## src/rtl/reversi_flow_ctrl.sv

```systemverilog
// Reversi game-flow controller: sequences datapath ops over a start/done handshake
// and owns the cursor, the current player and the invalid-move message timer.
module reversi_flow_ctrl #(
    parameter int BOARD_N    = 8,
    parameter int CW         = 3,
    parameter int MSG_CYCLES = 50_000_000,
    parameter int WRAP       = 1
) (
    input  logic          clk,
    input  logic          resetn,
    input  logic          key_enter,
    input  logic          key_right,
    input  logic          key_left,
    input  logic          key_up,
    input  logic          key_down,
    input  logic          op_done,
    input  logic          valid_move,
    input  logic          has_turn,
    output logic          op_start,
    output logic [3:0]    op_code,
    output logic          write_en,
    output logic [CW-1:0] cursor_x,
    output logic [CW-1:0] cursor_y,
    output logic          player,
    output logic          game_over,
    output logic [4:0]    state_o
);

    localparam int            TW   = (MSG_CYCLES > 1) ? $clog2(MSG_CYCLES) : 1;
    localparam logic [CW-1:0] MAXC = CW'(BOARD_N - 1);
    localparam logic [TW-1:0] LAST = TW'(MSG_CYCLES - 1);

    typedef enum logic [4:0] {
        BOOT, DRAW_BOARD, DRAW_INIT, DRAW_CUR, WAIT_INPUT, MOVE_ERASE,
        CHECK, PLACE, FLIP, SCORE, OPP, CUR, SWITCH, INV_SHOW, INV_HOLD,
        INV_ERASE, END_ERASE, WIN, WIN_WAIT, CLEAR
    } state_t;

    typedef enum logic [1:0] {DIR_R, DIR_L, DIR_U, DIR_D} dir_t;

    state_t        state, nxt;
    dir_t          dir, keyDir;
    logic          keyDirValid, blocked, doneSeen;
    logic [TW-1:0] timer;

    function automatic logic [3:0] opOf(input state_t s);
        case (s)
            DRAW_BOARD:           return 4'd1;
            DRAW_INIT:            return 4'd2;
            DRAW_CUR:             return 4'd3;
            MOVE_ERASE,END_ERASE: return 4'd4;
            CHECK:                return 4'd5;
            PLACE:                return 4'd6;
            FLIP:                 return 4'd7;
            SCORE:                return 4'd8;
            OPP:                  return 4'd9;
            CUR:                  return 4'd10;
            INV_SHOW:             return 4'd11;
            INV_ERASE:            return 4'd12;
            WIN:                  return 4'd13;
            CLEAR:                return 4'd14;
            default:              return 4'd0;
        endcase
    endfunction

    // Only pure queries (check, score, turn checks) leave the frame buffer alone.
    function automatic logic weOf(input logic [3:0] c);
        return !(c == 4'd0 || c == 4'd5 || c == 4'd8 || c == 4'd9 || c == 4'd10);
    endfunction

    // op_done in the start cycle belongs to no op we issued yet.
    assign doneSeen = op_done && !op_start;
    assign state_o  = state;

    always_comb begin
        keyDir      = DIR_R;
        keyDirValid = 1'b1;
        if (key_right)      keyDir = DIR_R;
        else if (key_left)  keyDir = DIR_L;
        else if (key_up)    keyDir = DIR_U;
        else if (key_down)  keyDir = DIR_D;
        else                keyDirValid = 1'b0;

        blocked = 1'b0;
        if (WRAP == 0) begin
            case (keyDir)
                DIR_R:   blocked = (cursor_x == MAXC);
                DIR_L:   blocked = (cursor_x == '0);
                DIR_U:   blocked = (cursor_y == '0);
                default: blocked = (cursor_y == MAXC);
            endcase
        end
    end

    always_comb begin
        nxt = state;
        case (state)
            BOOT:       nxt = DRAW_BOARD;
            DRAW_BOARD: if (doneSeen) nxt = DRAW_INIT;
            DRAW_INIT:  if (doneSeen) nxt = DRAW_CUR;
            DRAW_CUR:   if (doneSeen) nxt = WAIT_INPUT;
            WAIT_INPUT: begin
                if (key_enter)                    nxt = CHECK;
                else if (keyDirValid && !blocked) nxt = MOVE_ERASE;
            end
            MOVE_ERASE: if (doneSeen) nxt = DRAW_CUR;
            CHECK:      if (doneSeen) nxt = valid_move ? PLACE : INV_SHOW;
            PLACE:      if (doneSeen) nxt = FLIP;
            FLIP:       if (doneSeen) nxt = SCORE;
            SCORE:      if (doneSeen) nxt = OPP;
            OPP:        if (doneSeen) nxt = has_turn ? SWITCH : CUR;
            SWITCH:     nxt = DRAW_CUR;
            CUR:        if (doneSeen) nxt = has_turn ? DRAW_CUR : END_ERASE;
            INV_SHOW:   if (doneSeen) nxt = INV_HOLD;
            INV_HOLD:   if (timer == LAST) nxt = INV_ERASE;
            INV_ERASE:  if (doneSeen) nxt = WAIT_INPUT;
            END_ERASE:  if (doneSeen) nxt = WIN;
            WIN:        if (doneSeen) nxt = WIN_WAIT;
            WIN_WAIT:   if (key_enter) nxt = CLEAR;
            CLEAR:      if (doneSeen) nxt = DRAW_BOARD;
            default:    nxt = BOOT;
        endcase
    end

    always_ff @(posedge clk or negedge resetn) begin
        if (!resetn) begin
            state     <= BOOT;
            op_start  <= 1'b0;
            op_code   <= 4'd0;
            write_en  <= 1'b0;
            cursor_x  <= '0;
            cursor_y  <= '0;
            player    <= 1'b0;
            game_over <= 1'b0;
            timer     <= '0;
            dir       <= DIR_R;
        end else begin
            state    <= nxt;
            op_start <= (nxt != state) && (opOf(nxt) != 4'd0);
            op_code  <= opOf(nxt);
            write_en <= weOf(opOf(nxt));

            if (state == WAIT_INPUT && nxt == MOVE_ERASE)
                dir <= keyDir;

            // Explicit edge compares so non-power-of-2 boards wrap correctly.
            if (state == MOVE_ERASE && doneSeen) begin
                case (dir)
                    DIR_R:   cursor_x <= (cursor_x == MAXC) ? '0 : cursor_x + CW'(1);
                    DIR_L:   cursor_x <= (cursor_x == '0) ? MAXC : cursor_x - CW'(1);
                    DIR_U:   cursor_y <= (cursor_y == '0) ? MAXC : cursor_y - CW'(1);
                    default: cursor_y <= (cursor_y == MAXC) ? '0 : cursor_y + CW'(1);
                endcase
            end

            if (state == INV_HOLD)
                timer <= (timer == LAST) ? '0 : timer + TW'(1);

            if (state == SWITCH)
                player <= ~player;

            if (state == CUR && nxt == END_ERASE)
                game_over <= 1'b1;

            if (state == CLEAR && doneSeen) begin
                cursor_x  <= '0;
                cursor_y  <= '0;
                player    <= 1'b0;
                game_over <= 1'b0;
            end
        end
    end

endmodule

```

## config.mk

```make
export PLATFORM = ihp-sg13g2
export DESIGN_NAME = reversi_flow_ctrl
export DESIGN_NICKNAME = d
export VERILOG_FILES = /design/src/rtl/reversi_flow_ctrl.sv
export SDC_FILE = /design/constraint.sdc
export NUM_CORES = 1
export LEC_CHECK = 0
export BUFFER_PORTS_ARGS = -buffer_cell sg13g2_buf_4
export CAP_MARGIN = 20
export CORE_ASPECT_RATIO = 1.2
export CORE_MARGIN = 22
export CORE_UTILIZATION = 59
export DETAILED_ROUTE_END_ITERATION = 8
export PLACE_DENSITY = 0.81
export SETUP_SLACK_MARGIN = 0.1
export SLEW_MARGIN = 20
export SYNTH_ARGS = -nofsm -noshare
export SYNTH_HDL_FRONTEND = slang
export SYNTH_SLANG_ARGS = --single-unit
```

## constraint.sdc

```tcl
create_clock -name clk -period 2.1 [get_ports clk]
set_clock_uncertainty 0.2 [all_clocks]
set_input_delay 0.105 -clock clk [delete_from_list [all_inputs] [get_ports clk]]
set_output_delay 0.105 -clock clk [all_outputs]
set_load 0.02 [all_outputs]
```

## ihp-sg13g2_excerpts/config.mk

```make
# Some lines of ihp-sg13g2/config.mk
# The design's config.mk overrides what is set with ?=.
export DONT_USE_CELLS += \
sg13g2_lgcp_1 \
sg13g2_sighold \
sg13g2_slgcp_1 \
sg13g2_dfrbp_2
export MIN_ROUTING_LAYER    ?= Metal2
export MAX_ROUTING_LAYER    ?= Metal5
```

## ihp-sg13g2_excerpts/tech.lef

```lef
# Some lines of ihp-sg13g2/lef/sg13g2_tech.lef
LAYER Metal2
  TYPE ROUTING ;
  DIRECTION VERTICAL ;
  PITCH 0.48 ;
  WIDTH 0.20 ;
END Metal2
LAYER Metal3
  TYPE ROUTING ;
  DIRECTION HORIZONTAL ;
  PITCH 0.42 ;
  WIDTH 0.20 ;
END Metal3
LAYER Metal4
  TYPE ROUTING ;
  DIRECTION VERTICAL ;
  PITCH 0.48 ;
  WIDTH 0.20 ;
END Metal4
LAYER Metal5
  TYPE ROUTING ;
  DIRECTION HORIZONTAL ;
  PITCH 0.42 ;
  WIDTH 0.20 ;
END Metal5
# Some lines of ihp-sg13g2/lef/sg13g2_stdcell.lef
SITE CoreSite
  CLASS CORE ;
  SIZE 0.48 BY 3.78 ;
END CoreSite
```

## ihp-sg13g2_excerpts/setRC.tcl

```tcl
# Some lines of ihp-sg13g2/setRC.tcl
# Resistance in kohm and capacitance in pF, per um of wire. Final timing uses extracted values instead.
set_layer_rc -layer Metal2 -resistance 2.53519E-03 -capacitance 1.69121E-04
set_layer_rc -layer Metal3 -resistance 1.54329E-03 -capacitance 1.82832E-04
set_layer_rc -layer Metal4 -resistance 6.31424E-04 -capacitance 1.66454E-04
set_layer_rc -layer Metal5 -resistance 6.84051E-04 -capacitance 8.57431E-05
set_wire_rc -signal -resistance 2.07259E-03 -capacitance 1.73072E-04
set_wire_rc -clock -resistance 2.48603E-03 -capacitance 1.44812E-04
```

## ihp-sg13g2_excerpts/cells.lib

```liberty
/* Excerpt of the cell library that the flow read, with its values unchanged. It holds, for a
   selection of cell families, the type with the most total area after synthesis (run 1). It also
   covers part of the worst setup path after synthesis (run 1). Delay tables are given for some arcs
   of that path, cut to the rows and columns near its slews and loads. Where several tables fit an
   arc's edges, the slowest sets its delay; tables that set no delay on this path are left out. The
   other tables are samples, cut to their first index points. Everything else is left out. */
/* ihp-sg13g2/lib/sg13g2_stdcell_typ_1p20V_25C.lib */
library (sg13g2_stdcell_typ_1p20V_25C) {
  delay_model : table_lookup;
  capacitive_load_unit (1,pf);
  leakage_power_unit : "1pW";
  time_unit : "1ns";
  voltage_unit : "1V";
  nom_temperature : 25;
  nom_voltage : 1.2;
  operating_conditions (sg13g2_stdcell_typ_1p20V_25C) {
    process : 1;
    temperature : 25;
    voltage : 1.2;
  }
  power_lut_template (POWER_7x7ds1) {
    variable_1 : input_transition_time;
    variable_2 : total_output_net_capacitance;
  }
  lu_table_template (TIMING_DELAY_7x7ds1) {
    variable_1 : input_net_transition;
    variable_2 : total_output_net_capacitance;
  }
  power_lut_template (passive_POWER_7x1ds1) {
    variable_1 : input_transition_time;
  }
  cell (sg13g2_and4_2) {
    area : 16.3296;
    pin (X) {
      direction : "output";
      function : "(A*B*C*D)";
      timing () {
        related_pin : "C";
        timing_sense : positive_unate;
        timing_type : combinational;
        cell_rise (TIMING_DELAY_7x7ds1) {
          index_1 ("0.0186, 0.0966");
          index_2 ("0.001, 0.0468");
          values ( \
            "0.164102, 0.26281", \
            "0.193103, 0.292539" \
          );
        }
      }
    }
    pin (A) {
      direction : "input";
      capacitance : 0.00237367;
    }
    pin (B) {
      direction : "input";
      capacitance : 0.00249258;
    }
    pin (C) {
      direction : "input";
      capacitance : 0.00249039;
    }
    pin (D) {
      direction : "input";
      capacitance : 0.0024971;
    }
  }
  cell (sg13g2_buf_2) {
    area : 9.072;
    pin (X) {
      direction : "output";
      function : "A";
      timing () {
        related_pin : "A";
        timing_sense : positive_unate;
        timing_type : combinational;
        cell_rise (TIMING_DELAY_7x7ds1) {
          index_1 ("0.0186, 0.0966, 0.174");
          index_2 ("0.001, 0.0468");
          values ( \
            "0.0560683, 0.126202", \
            "0.0935084, 0.164723", \
            "0.117733, 0.190429" \
          );
        }
      }
    }
    pin (A) {
      direction : "input";
      capacitance : 0.00261926;
    }
  }
  cell (sg13g2_dfrbpq_1) {
    area : 48.9888;
    cell_leakage_power : 510.516;
    pin (Q) {
      direction : "output";
      function : "IQ";
    }
    pin (CLK) {
      direction : "input";
      capacitance : 0.00276968;
      internal_power () {
        rise_power (passive_POWER_7x1ds1) {
          index_1 ("0.0186, 0.0966");
          values ( \
            "0.0110468, 0.0106605" \
          );
        }
      }
    }
    pin (D) {
      direction : "input";
      capacitance : 0.00141962;
    }
    pin (RESET_B) {
      direction : "input";
      capacitance : 0.00508666;
    }
    ff (IQ,IQN) {
      clear : "RESET_B'";
      clocked_on : "CLK";
      next_state : "D";
    }
  }
  cell (sg13g2_mux2_1) {
    area : 18.144;
    pin (X) {
      direction : "output";
      function : "(!S*A0)+(S*A1)";
      timing () {
        related_pin : "S";
        timing_sense : negative_unate;
        timing_type : combinational;
        when : "(A0 * !A1)";
        cell_fall (TIMING_DELAY_7x7ds1) {
          index_1 ("0.0186, 0.0966");
          index_2 ("0.001, 0.0234");
          values ( \
            "0.138607, 0.204684", \
            "0.171992, 0.237997" \
          );
        }
      }
    }
    pin (A0) {
      direction : "input";
      capacitance : 0.00278055;
    }
    pin (A1) {
      direction : "input";
      capacitance : 0.00288461;
    }
    pin (S) {
      direction : "input";
      capacitance : 0.00505031;
    }
  }
  cell (sg13g2_nand4_1) {
    area : 10.8864;
    pin (Y) {
      direction : "output";
      function : "!(A*B*C*D)";
      timing () {
        related_pin : "C";
        timing_sense : negative_unate;
        timing_type : combinational;
        cell_fall (TIMING_DELAY_7x7ds1) {
          index_1 ("0.0186, 0.0966");
          index_2 ("0.001, 0.0234");
          values ( \
            "0.0791897, 0.257114", \
            "0.10484, 0.287102" \
          );
        }
      }
    }
    pin (A) {
      direction : "input";
      capacitance : 0.00287103;
    }
    pin (B) {
      direction : "input";
      capacitance : 0.00301034;
    }
    pin (C) {
      direction : "input";
      capacitance : 0.00302907;
    }
    pin (D) {
      direction : "input";
      capacitance : 0.00299934;
    }
  }
  cell (sg13g2_nor2_1) {
    area : 7.2576;
    cell_leakage_power : 82.9235;
    pin (Y) {
      direction : "output";
      function : "!(A+B)";
      internal_power () {
        related_pin : "B";
        rise_power (POWER_7x7ds1) {
          index_1 ("0.0186, 0.0966, 0.174");
          index_2 ("0.001, 0.0234");
          values ( \
            "0.00214703, 0.00254861", \
            "0.00206685, 0.00230515", \
            "0.00221496, 0.00228389" \
          );
        }
      }
    }
    pin (A) {
      direction : "input";
      capacitance : 0.00304068;
    }
    pin (B) {
      direction : "input";
      capacitance : 0.00291906;
    }
  }
  cell (sg13g2_nor4_2) {
    area : 21.7728;
    pin (Y) {
      direction : "output";
      function : "!(A+B+C+D)";
      timing () {
        related_pin : "D";
        timing_sense : negative_unate;
        timing_type : combinational;
        cell_rise (TIMING_DELAY_7x7ds1) {
          index_1 ("0.0966, 0.174, 0.3294");
          index_2 ("0.001, 0.0468, 0.078");
          values ( \
            "0.0865372, 0.365531, 0.550956", \
            "0.10441, 0.392836, 0.578081", \
            "0.129409, 0.45039, 0.636735" \
          );
        }
      }
    }
    pin (A) {
      direction : "input";
      capacitance : 0.00575888;
    }
    pin (B) {
      direction : "input";
      capacitance : 0.00571716;
    }
    pin (C) {
      direction : "input";
      capacitance : 0.00567206;
    }
    pin (D) {
      direction : "input";
      capacitance : 0.00553397;
    }
  }
  cell (sg13g2_o21ai_1) {
    area : 9.072;
    pin (Y) {
      direction : "output";
      function : "!((A1+A2)*B1)";
      timing () {
        related_pin : "B1";
        timing_sense : negative_unate;
        timing_type : combinational;
        when : "(!A1 * A2)";
        cell_rise (TIMING_DELAY_7x7ds1) {
          index_1 ("0.0186, 0.0966, 0.174");
          index_2 ("0.001, 0.0234, 0.039");
          values ( \
            "0.0262113, 0.103863, 0.156151", \
            "0.049992, 0.147256, 0.200681", \
            "0.0625123, 0.18345, 0.241251" \
          );
        }
      }
    }
    pin (A1) {
      direction : "input";
      capacitance : 0.00337155;
    }
    pin (A2) {
      direction : "input";
      capacitance : 0.0033406;
    }
    pin (B1) {
      direction : "input";
      capacitance : 0.00320963;
    }
  }
  cell (sg13g2_or3_1) {
    area : 12.7008;
    pin (X) {
      direction : "output";
      function : "(A+B+C)";
      timing () {
        related_pin : "A";
        timing_sense : positive_unate;
        timing_type : combinational;
        cell_rise (TIMING_DELAY_7x7ds1) {
          index_1 ("0.0186, 0.0966, 0.174, 0.3294");
          index_2 ("0.001, 0.0234, 0.039");
          values ( \
            "0.0645564, 0.132197, 0.175907", \
            "0.105442, 0.173477, 0.217147", \
            "0.133239, 0.202366, 0.245998", \
            "0.174046, 0.245745, 0.289029" \
          );
        }
      }
    }
    pin (A) {
      direction : "input";
      capacitance : 0.00259423;
    }
    pin (B) {
      direction : "input";
      capacitance : 0.00252763;
    }
    pin (C) {
      direction : "input";
      capacitance : 0.00240308;
    }
  }
  cell (sg13g2_xnor2_1) {
    area : 14.5152;
    cell_leakage_power : 194.767;
    pin (Y) {
      direction : "output";
      function : "!(A^B)";
    }
    pin (A) {
      direction : "input";
      capacitance : 0.00562179;
    }
    pin (B) {
      direction : "input";
      capacitance : 0.00508831;
    }
  }
}
```

Use of the excerpt's cells after synthesis (run 1)

Cells by type:

| cell type                     | count | area (um2) |
|---|---|---|
| dfrbpq_1                      | 47    | 2,302.5 |
| nor2_1                        | 42    | 304.8 |
| xnor2_1                       | 19    | 275.8 |
| o21ai_1                       | 20    | 181.4 |
| nand4_1                       | 12    | 130.6 |
| mux2_1                        | 3     | 54.4 |
| or3_1                         | 4     | 50.8 |
| nor4_2                        | 1     | 21.8 |
| buf_2                         | 2     | 18.1 |
| and4_2                        | 1     | 16.3 |
| types not in the excerpt (24) | 170   | 1,652.7 |
| all cells                     | 321   | 5,009.4 |

Cell delays on the worst setup path before layout (run 1)

OpenSTA, ideal clock, no wires.

Kind: register to register
Clock arrival at the launching flip-flop: 0.0000 ns

Arcs:

| cell type | timing arc | edges        | input slew (ns) | load (pF) | cell delay (ns) | output arrival (ns) |
|---|---|---|---|---|---|---|
| dfrbpq_1  | CLK -> Q   | rise -> rise | 0.0000          | 0.0373    | 0.2511          | 0.2511 |
| buf_16    | A -> X     | rise -> rise | 0.1589          | 0.0303    | 0.1193          | 0.3704 |
| nor2b_2   | B_N -> Y   | rise -> rise | 0.0283          | 0.0141    | 0.1220          | 0.4924 |
| and4_2    | C -> X     | rise -> rise | 0.0766          | 0.0135    | 0.2127          | 0.7051 |
| nand4_1   | C -> Y     | rise -> fall | 0.0634          | 0.0108    | 0.1732          | 0.8783 |
| nor4_2    | D -> Y     | fall -> rise | 0.1578          | 0.0079    | 0.1439          | 1.0222 |
| or3_1     | A -> X     | rise -> rise | 0.1431          | 0.0027    | 0.1272          | 1.1494 |
| buf_2     | A -> X     | rise -> rise | 0.0274          | 0.0209    | 0.0908          | 1.2402 |
| mux2_1    | S -> X     | rise -> fall | 0.0539          | 0.0023    | 0.1576          | 1.3978 |
| or3_1     | C -> X     | fall -> fall | 0.0360          | 0.0031    | 0.1261          | 1.5239 |
| o21ai_1   | B1 -> Y    | fall -> rise | 0.0348          | 0.0014    | 0.0326          | 1.5566 |

Data arrival time: 1.5566 ns
Data required time: 1.7729 ns
Slack: 0.2164 ns

==> results.yml, run 1 <==
status:
  status: "finished, final reports clean"
critical_path:
  crit_start: "state_o[1]"
  worstPathRequired_ns: 2.01
  cp_slowest_cell: "nand2b_1"
  worst_path_largest_cell_delay_ns: 0.26
  start_kind: "flop"
  crit_top_cell: "buf_1"
  worstReg2RegStart: "state_o[1]"
  end_kind: "flop"
  worstPathMaxFanout: 8
  path_cells: "buf_1, buf_1, nor4_1, a221oi_1, nand4_1, nand2b_1, buf_1, nor3_1, o21ai_1, nand3_1"
  path_class: "flop to flop"
  cp.arrival_ns: 1.79
sta:
  drv_fanout: 0
  max_freq_ghz: 0.5323
  period_share_pct: 89.47
  max_slew_margin_pct: 87.32
  finalHoldViolations: 0
  setup_tns_ns: 0
  drv_slew: 0
  fin_crit_ns: 1.879
  worst_pin_slew_ns: 0.3178
  finalSetupViolations: 0
  rsz0062_at_grt: "yes"
detailed_routing:
  avgViaCountPerCell: 6.449
  dr.pass1.iters: 4
  final_antenna_net_count: 0
  drc_errors: 0
  finalWirelength_mm: 8.834
  drt_first_iter_violations: 122
  wire_per_inst_um: 23.49
  num_vias: 2425
die:
  fp.dieH_um: 144.9
  tap_cells: 0
  coreArea_sq_um: 8256
  start_util_pct: 60.68
  dieArea_sq_um: 18570
  fp-row-count: 26
  ios: 29
  die_w_um: 128.1
placement:
  dpl_cell_area_sq_um: 5400
  hpwl_mm: 6.833
  globalplace.congestion: 0.5028
  io_buffer_count: 28
yosys:
  ys_ff_latch: 47
  synth_nets: 331
  yosysTopAreaCell: "dfrbpq_1"
  syn_area_sq_um: 5010
  yosysTopAreaCellShare_pct: 45.96
  yosysUniqueCellTypes: 34
  yosys_warnings: 1
  ys.flop_type: "dfrbpq_1"
  seq_area_frac_synth_pct: 45.96
  synthCells: 321
  netlist_top_cells_area: "dfrbpq_1, nor2_1, xnor2_1, nand2_1, xor2_1"
  synth_area_per_cell_sq_um: 15.61
global_route:
  grt_usage_pct: 6.838
  antenna_found_initial: 0
  grt_pass1_vias: 2415
  grt_overflow: 0
  grt_max_degree: 9
  grt_pass1_wl_mm: 14.51
hold_path:
  min_from: "key_enter"
  hold_class: "input port to flop"
power_and_ir_drop:
  ir_drop_v: 0.009895
  power_leakage_nw: 192.6
  power.density_nw_per_um2: 543.0
  finalPower_w: 0.003066
layout:
  final_cell_mix: "dfrbpq_1, nor2_1, buf_4"
  fillCellCount: 411
  final_area_sq_um: 5646
  syn_to_final_growth_pct: 12.71
  antenna_cells: 0
  final_nets: 387
  drive_gt1_share_pct: 11.70
  final_common_cell: "dfrbpq_1"
clocking:
  cts_made_buffers: 9
  clockRootBuffer: "buf_4"
  cts.clk_slew.worst_paths_ns: 0.05
  clk_latency_ns: 0.23
  htreeDepth: 3
  cts.sinks: 47
  cts_tree: "done"
  cts_buffer_depth: 2
run:
  max-cap-violations: 0
## stage by stage
stage | cells | util, % | worst slack, ns | hold WS [ns]
after global placement | 359 | 65.41 | 0.2611 | 0.07038
after global routing | 376 | 68.40 | 0.06355 | 0.03619
final | 376 | 68.40 | 0.2212 | 0.04251
after floorplan | 321 | - | 0.2164 | 0.002008
after CTS | 375 | 68.24 | 0.1753 | 0.02943
after detailed placement | 359 | 65.41 | 0.1890 | 0.07264
## cells by family after synthesis
group | after synthesis | share of synthesized area (%)
XOR/XNOR | 32 | 9.272
AND/OR/NAND/NOR | 164 | 29.12
AO/OA/AOI/OAI | 46 | 9.196
buffers and inverters | 29 | 5.361
flip-flops | 47 | 45.96
multiplexers | 3 | 1.087
## worst max-delay path, delay by kind of cell, from the launching register on
family | cells | cell delay (ns)
and+or+nand+nor | 5 | 0.63
buffers and inverters | 3 | 0.53
AOI/OAI and AO/OA | 2 | 0.22
DFF | 1 | 0.19
## worst paths after layout
check,end,slack (ns),cells after the start
max in group asynchronous,op_code[3],0.90,4
worst max register to register,op_code[0],0.22,10
worst max-delay path,op_code[0],0.22,10
worst min register to register,timer[6],0.08,1
min in group asynchronous,timer[10],0.27,2
worst min-delay path,dir[1],0.04,5
## final cells by class
cell class              count  area [sq um]  share of cell area [%]
repair buffers             57         671.3                   11.89
multi-input cells         245          2444                   43.28
flip-flops and latches     47          2302                   40.78
clock buffers               9         130.6                   2.314
clock inverters             1         5.443                 0.09640
inverters                  17         92.53                   1.639
## registers in the layout, indices dropped and copies added (netlist names)
| signal | flops |
|---|---|
| timer | 26 |
| state_o | 5 |
| op_code | 4 |
| cursor_x | 3 |
| cursor_y | 3 |
| dir | 2 |
| game_over | 1 |
| op_start | 1 |
| player | 1 |
| write_en | 1 |
## power by group
part           switching, W  internal, W  total [W]
sequential        0.0000846      0.00146    0.00154
combinational      0.000678     0.000503    0.00118
clock              0.000182     0.000159   0.000341
total              0.000944      0.00212    0.00307
## synthesized netlist by cell type (2+ instances only)
cell / n
buf_2: 2
buf_4: 2
a21o_1: 2
o21ai_1: 20
nor3_1: 11
nand2b_1: 14
and2_1: 7
or3_1: 4
or2_1: 6
buf_8: 2
a22oi_1: 5
nand3_1: 18
mux2_1: 3
a21oi_1: 14
inv_1: 17
buf_1: 5
nor2b_1: 6
xnor2_1: 19
nor2_1: 42
nand2_1: 27
xor2_1: 13
nor4_1: 8
nand4_1: 12
nor2_2: 2
a221oi_1: 5
dfrbpq_1: 47
## timing repair
action,CTS,global route
hold buffers,6,0
hold endpoints to repair,7,0
setup endpoints to repair,0,6
gates resized for setup,0,2
setup buffers,0,1
## routing by layer
layer	up-vias	routed length [um]	GRT usage (%)
Metal3	72	3475	9.500
Metal4	3	426	0
Metal1	1246	-	-
Metal2	1104	4918	18.87
Metal5	-	14	0
(Power assumes the default switching activity.)
==> inputs of run 2 (changes only) <==
--- a/config.mk
+++ b/config.mk
@@ -9,9 +9,9 @@
 export CAP_MARGIN = 20
 export CORE_ASPECT_RATIO = 1.2
 export CORE_MARGIN = 22
-export CORE_UTILIZATION = 59
+export CORE_UTILIZATION = 53
 export DETAILED_ROUTE_END_ITERATION = 8
-export PLACE_DENSITY = 0.81
+export PLACE_DENSITY = 0.77
 export SETUP_SLACK_MARGIN = 0.1
 export SLEW_MARGIN = 20
 export SYNTH_ARGS = -nofsm -noshare
==> constraint.sdc (replaced) <==
create_clock -name clk -period 1.65 [get_ports clk]
set_clock_uncertainty 0.2 [all_clocks]
set_input_delay 0.0825 -clock clk [delete_from_list [all_inputs] [get_ports clk]]
set_output_delay 0.0825 -clock clk [all_outputs]
set_load 0.02 [all_outputs]
==> run 2 against run 1 <==
  * The run now ends with setup timing unresolved
  * Worst hold slack better by 0.035 ns
  * Via count is 17% higher
  * Cell area is 19% higher
  * Largest cell class unchanged
  * Highest routed layer is now Metal4
==> results.yml, run 2 (same netlist as run 1, synthesis figures left out) <==
layout:
  syn_to_final_growth_pct: 33.57
  final_common_cell: "buf_1"
  largest_register_ffs: 26
  final_cell_mix: "buf_1, dfrbpq_1, buf_4"
  drive_gt1_share_pct: 20.42
  final_nets: 480
  top_register: "timer"
  fillCellCount: 421
  final_area_sq_um: 6692
  post-route-util_pct: 74.24
  stdcell_count: 475
  antenna_cells: 0
critical_path:
  path_class: "flop to flop"
  worstPathRequired_ns: 1.56
  r2r_slack_ns: -0.03
  start_kind: "flop"
  worstPathMaxFanout: 5
  worstReg2RegStart: "state_o[3]"
  cp.arrival_ns: 1.59
  r2r_end: "op_start"
  end_kind: "flop"
  ff2ff_path_depth: 11
power_and_ir_drop:
  seqPwrFrac_pct: 42.6
  ir_drop_v: 0.007245
  power.density_nw_per_um2: 694.4
  internal_power_w: 0.003220
  p_sw_share_pct: 30.70
  switchingPower_w: 0.001427
  power_leakage_nw: 186.9
  power.share.clock_pct: 10.5
  p_comb_share_pct: 46.9
detailed_routing:
  wl_metal4_um: 799
  wire_per_inst_um: 22.32
  drt_first_iter_violations: 228
  avgViaCountPerCell: 5.979
  wirelength_metal2_mm: 6.081
  final_antenna_net_count: 0
  wl_metal3_mm: 3.718
  finalWirelength_mm: 10.60
  num_vias: 2840
  dr.pass1.iters: 4
  drc_errors: 0
sta:
  rsz0062_at_grt: "yes"
  worst_pin_slew_ns: 0.2450
  hold_ws_ns: 0.07781
  max_freq_ghz: 0.5961
  drv_slew: 0
  fin_crit_ns: 1.678
  finalSetupViolations: 2
  max_slew_margin_pct: 90.23
  setup_slack_ns: -0.02765
  period_share_pct: 101.7
  drv_fanout: 0
  finalHoldViolations: 0
global_route:
  grt_max_degree: 9
  antenna_found_initial: 0
  grt_pass1_wl_mm: 16.42
  grt_pass1_vias: 2730
  grt_usage_pct: 7.334
  grt_overflow: 0
placement:
  pre_cts_ws_ns: -0.07439
  dpl.cell_count: 426
  io_buffer_count: 28
  hpwl_mm: 7.839
  globalplace.congestion: 0.4940
  dpl_cell_area_sq_um: 5926
hold_path:
  holdPathEnd: "timer[0]"
  min_from: "timer[0]"
  hold_class: "flop to flop"
  whs_path_depth: 1
run:
  max-cap-violations: 0
die:
  ios: 29
  coreArea_sq_um: 9014
  die_w_um: 132.8
  tap_cells: 0
  fp.dieH_um: 150.5
  fp-row-count: 27
  start_util_pct: 55.58
  dieArea_sq_um: 19980
clocking:
  cts_made_buffers: 9
  clk_latency_ns: 0.23
  cts_buffer_depth: 2
  cts.sinks: 47
  clockRootBuffer: "buf_4"
  cts.clk_slew.worst_paths_ns: 0.05
  cts_tree: "done"
  htreeDepth: 3
status:
  violations: "setup timing"
  status: "finished with violations"
==> run 2: routing by layer <==
metal / global-route usage, % / vias to the layer above / part of all wire [%]
Metal5: 0 / - / 0
Metal4: 0.1685 / 0 / 7.5
Metal3: 9.159 / 144 / 35
Metal2: 21.81 / 1256 / 57
Metal1: - / 1440 / -
==> run 2: cell type report <==
| cell class | instances | area, sq um | share of cell area (%) |
|---|---|---|---|
| flip-flops and latches | 47 | 2313 | 34.57 |
| repair buffers | 150 | 1528 | 22.83 |
| clock buffers | 15 | 174.2 | 2.603 |
| multi-input cells | 245 | 2573 | 38.45 |
| inverters | 17 | 97.98 | 1.464 |
| clock inverters | 1 | 5.443 | 0.08134 |
==> run 2: worst max path at each step <==
stage	startpoint	to
after global routing	state_o[3]	op_start
after detailed placement	state_o[1]	op_code[1]
after CTS	state_o[2]	op_code[2]
after floorplan	state_o[2]	op_code[2]
final	state_o[3]	op_start
after global placement	state_o[1]	op_code[0]
==> run 2: power groups by stage <==
| stage | Sequential (W) | Clock [W] | Combinational [W] |
|---|---|---|---|
| floorplan | 0.00206 | 0 | 0.00106 |
| global placement | 0.00198 | 0 | 0.00172 |
| detailed placement | 0.00198 | 0 | 0.00177 |
| CTS | 0.00197 | 0.000506 | 0.00192 |
| global route | 0.00199 | 0.000549 | 0.00236 |
| finish | 0.00198 | 0.000490 | 0.00218 |
==> run 2: critical path, stage by stage, from the launching register on <==
cell and delay, ns:
dfrbpq_2 0.22, buf_8 0.09, xor2_1 0.13, buf_1 0.09
or2_1 0.07, o21ai_1 0.05, a22oi_1 0.14, nand2b_1 0.13
buf_8 0.11, buf_2 0.09, a221oi_1 0.15, o21ai_1 0.10
==> run 2: stage by stage <==
step / setup TNS [ns] / power [W]
after floorplan: -0.7236 / 0.003125
final: -0.02848 / 0.004646
after CTS: 0 / 0.004402
after global routing: -0.9033 / 0.004905
after detailed placement: -0.3622 / 0.003748
after global placement: -0.07868 / 0.003692
==> run 2: timing repair <==
item                                    4_1_cts  5_1_grt
hold buffers                                  6        0
gates resized for setup                      26       30
endpoints found under the setup margin       22       26
pin swaps                                    13       14
setup buffers                                13       14
endpoints found under the hold margin         4        0
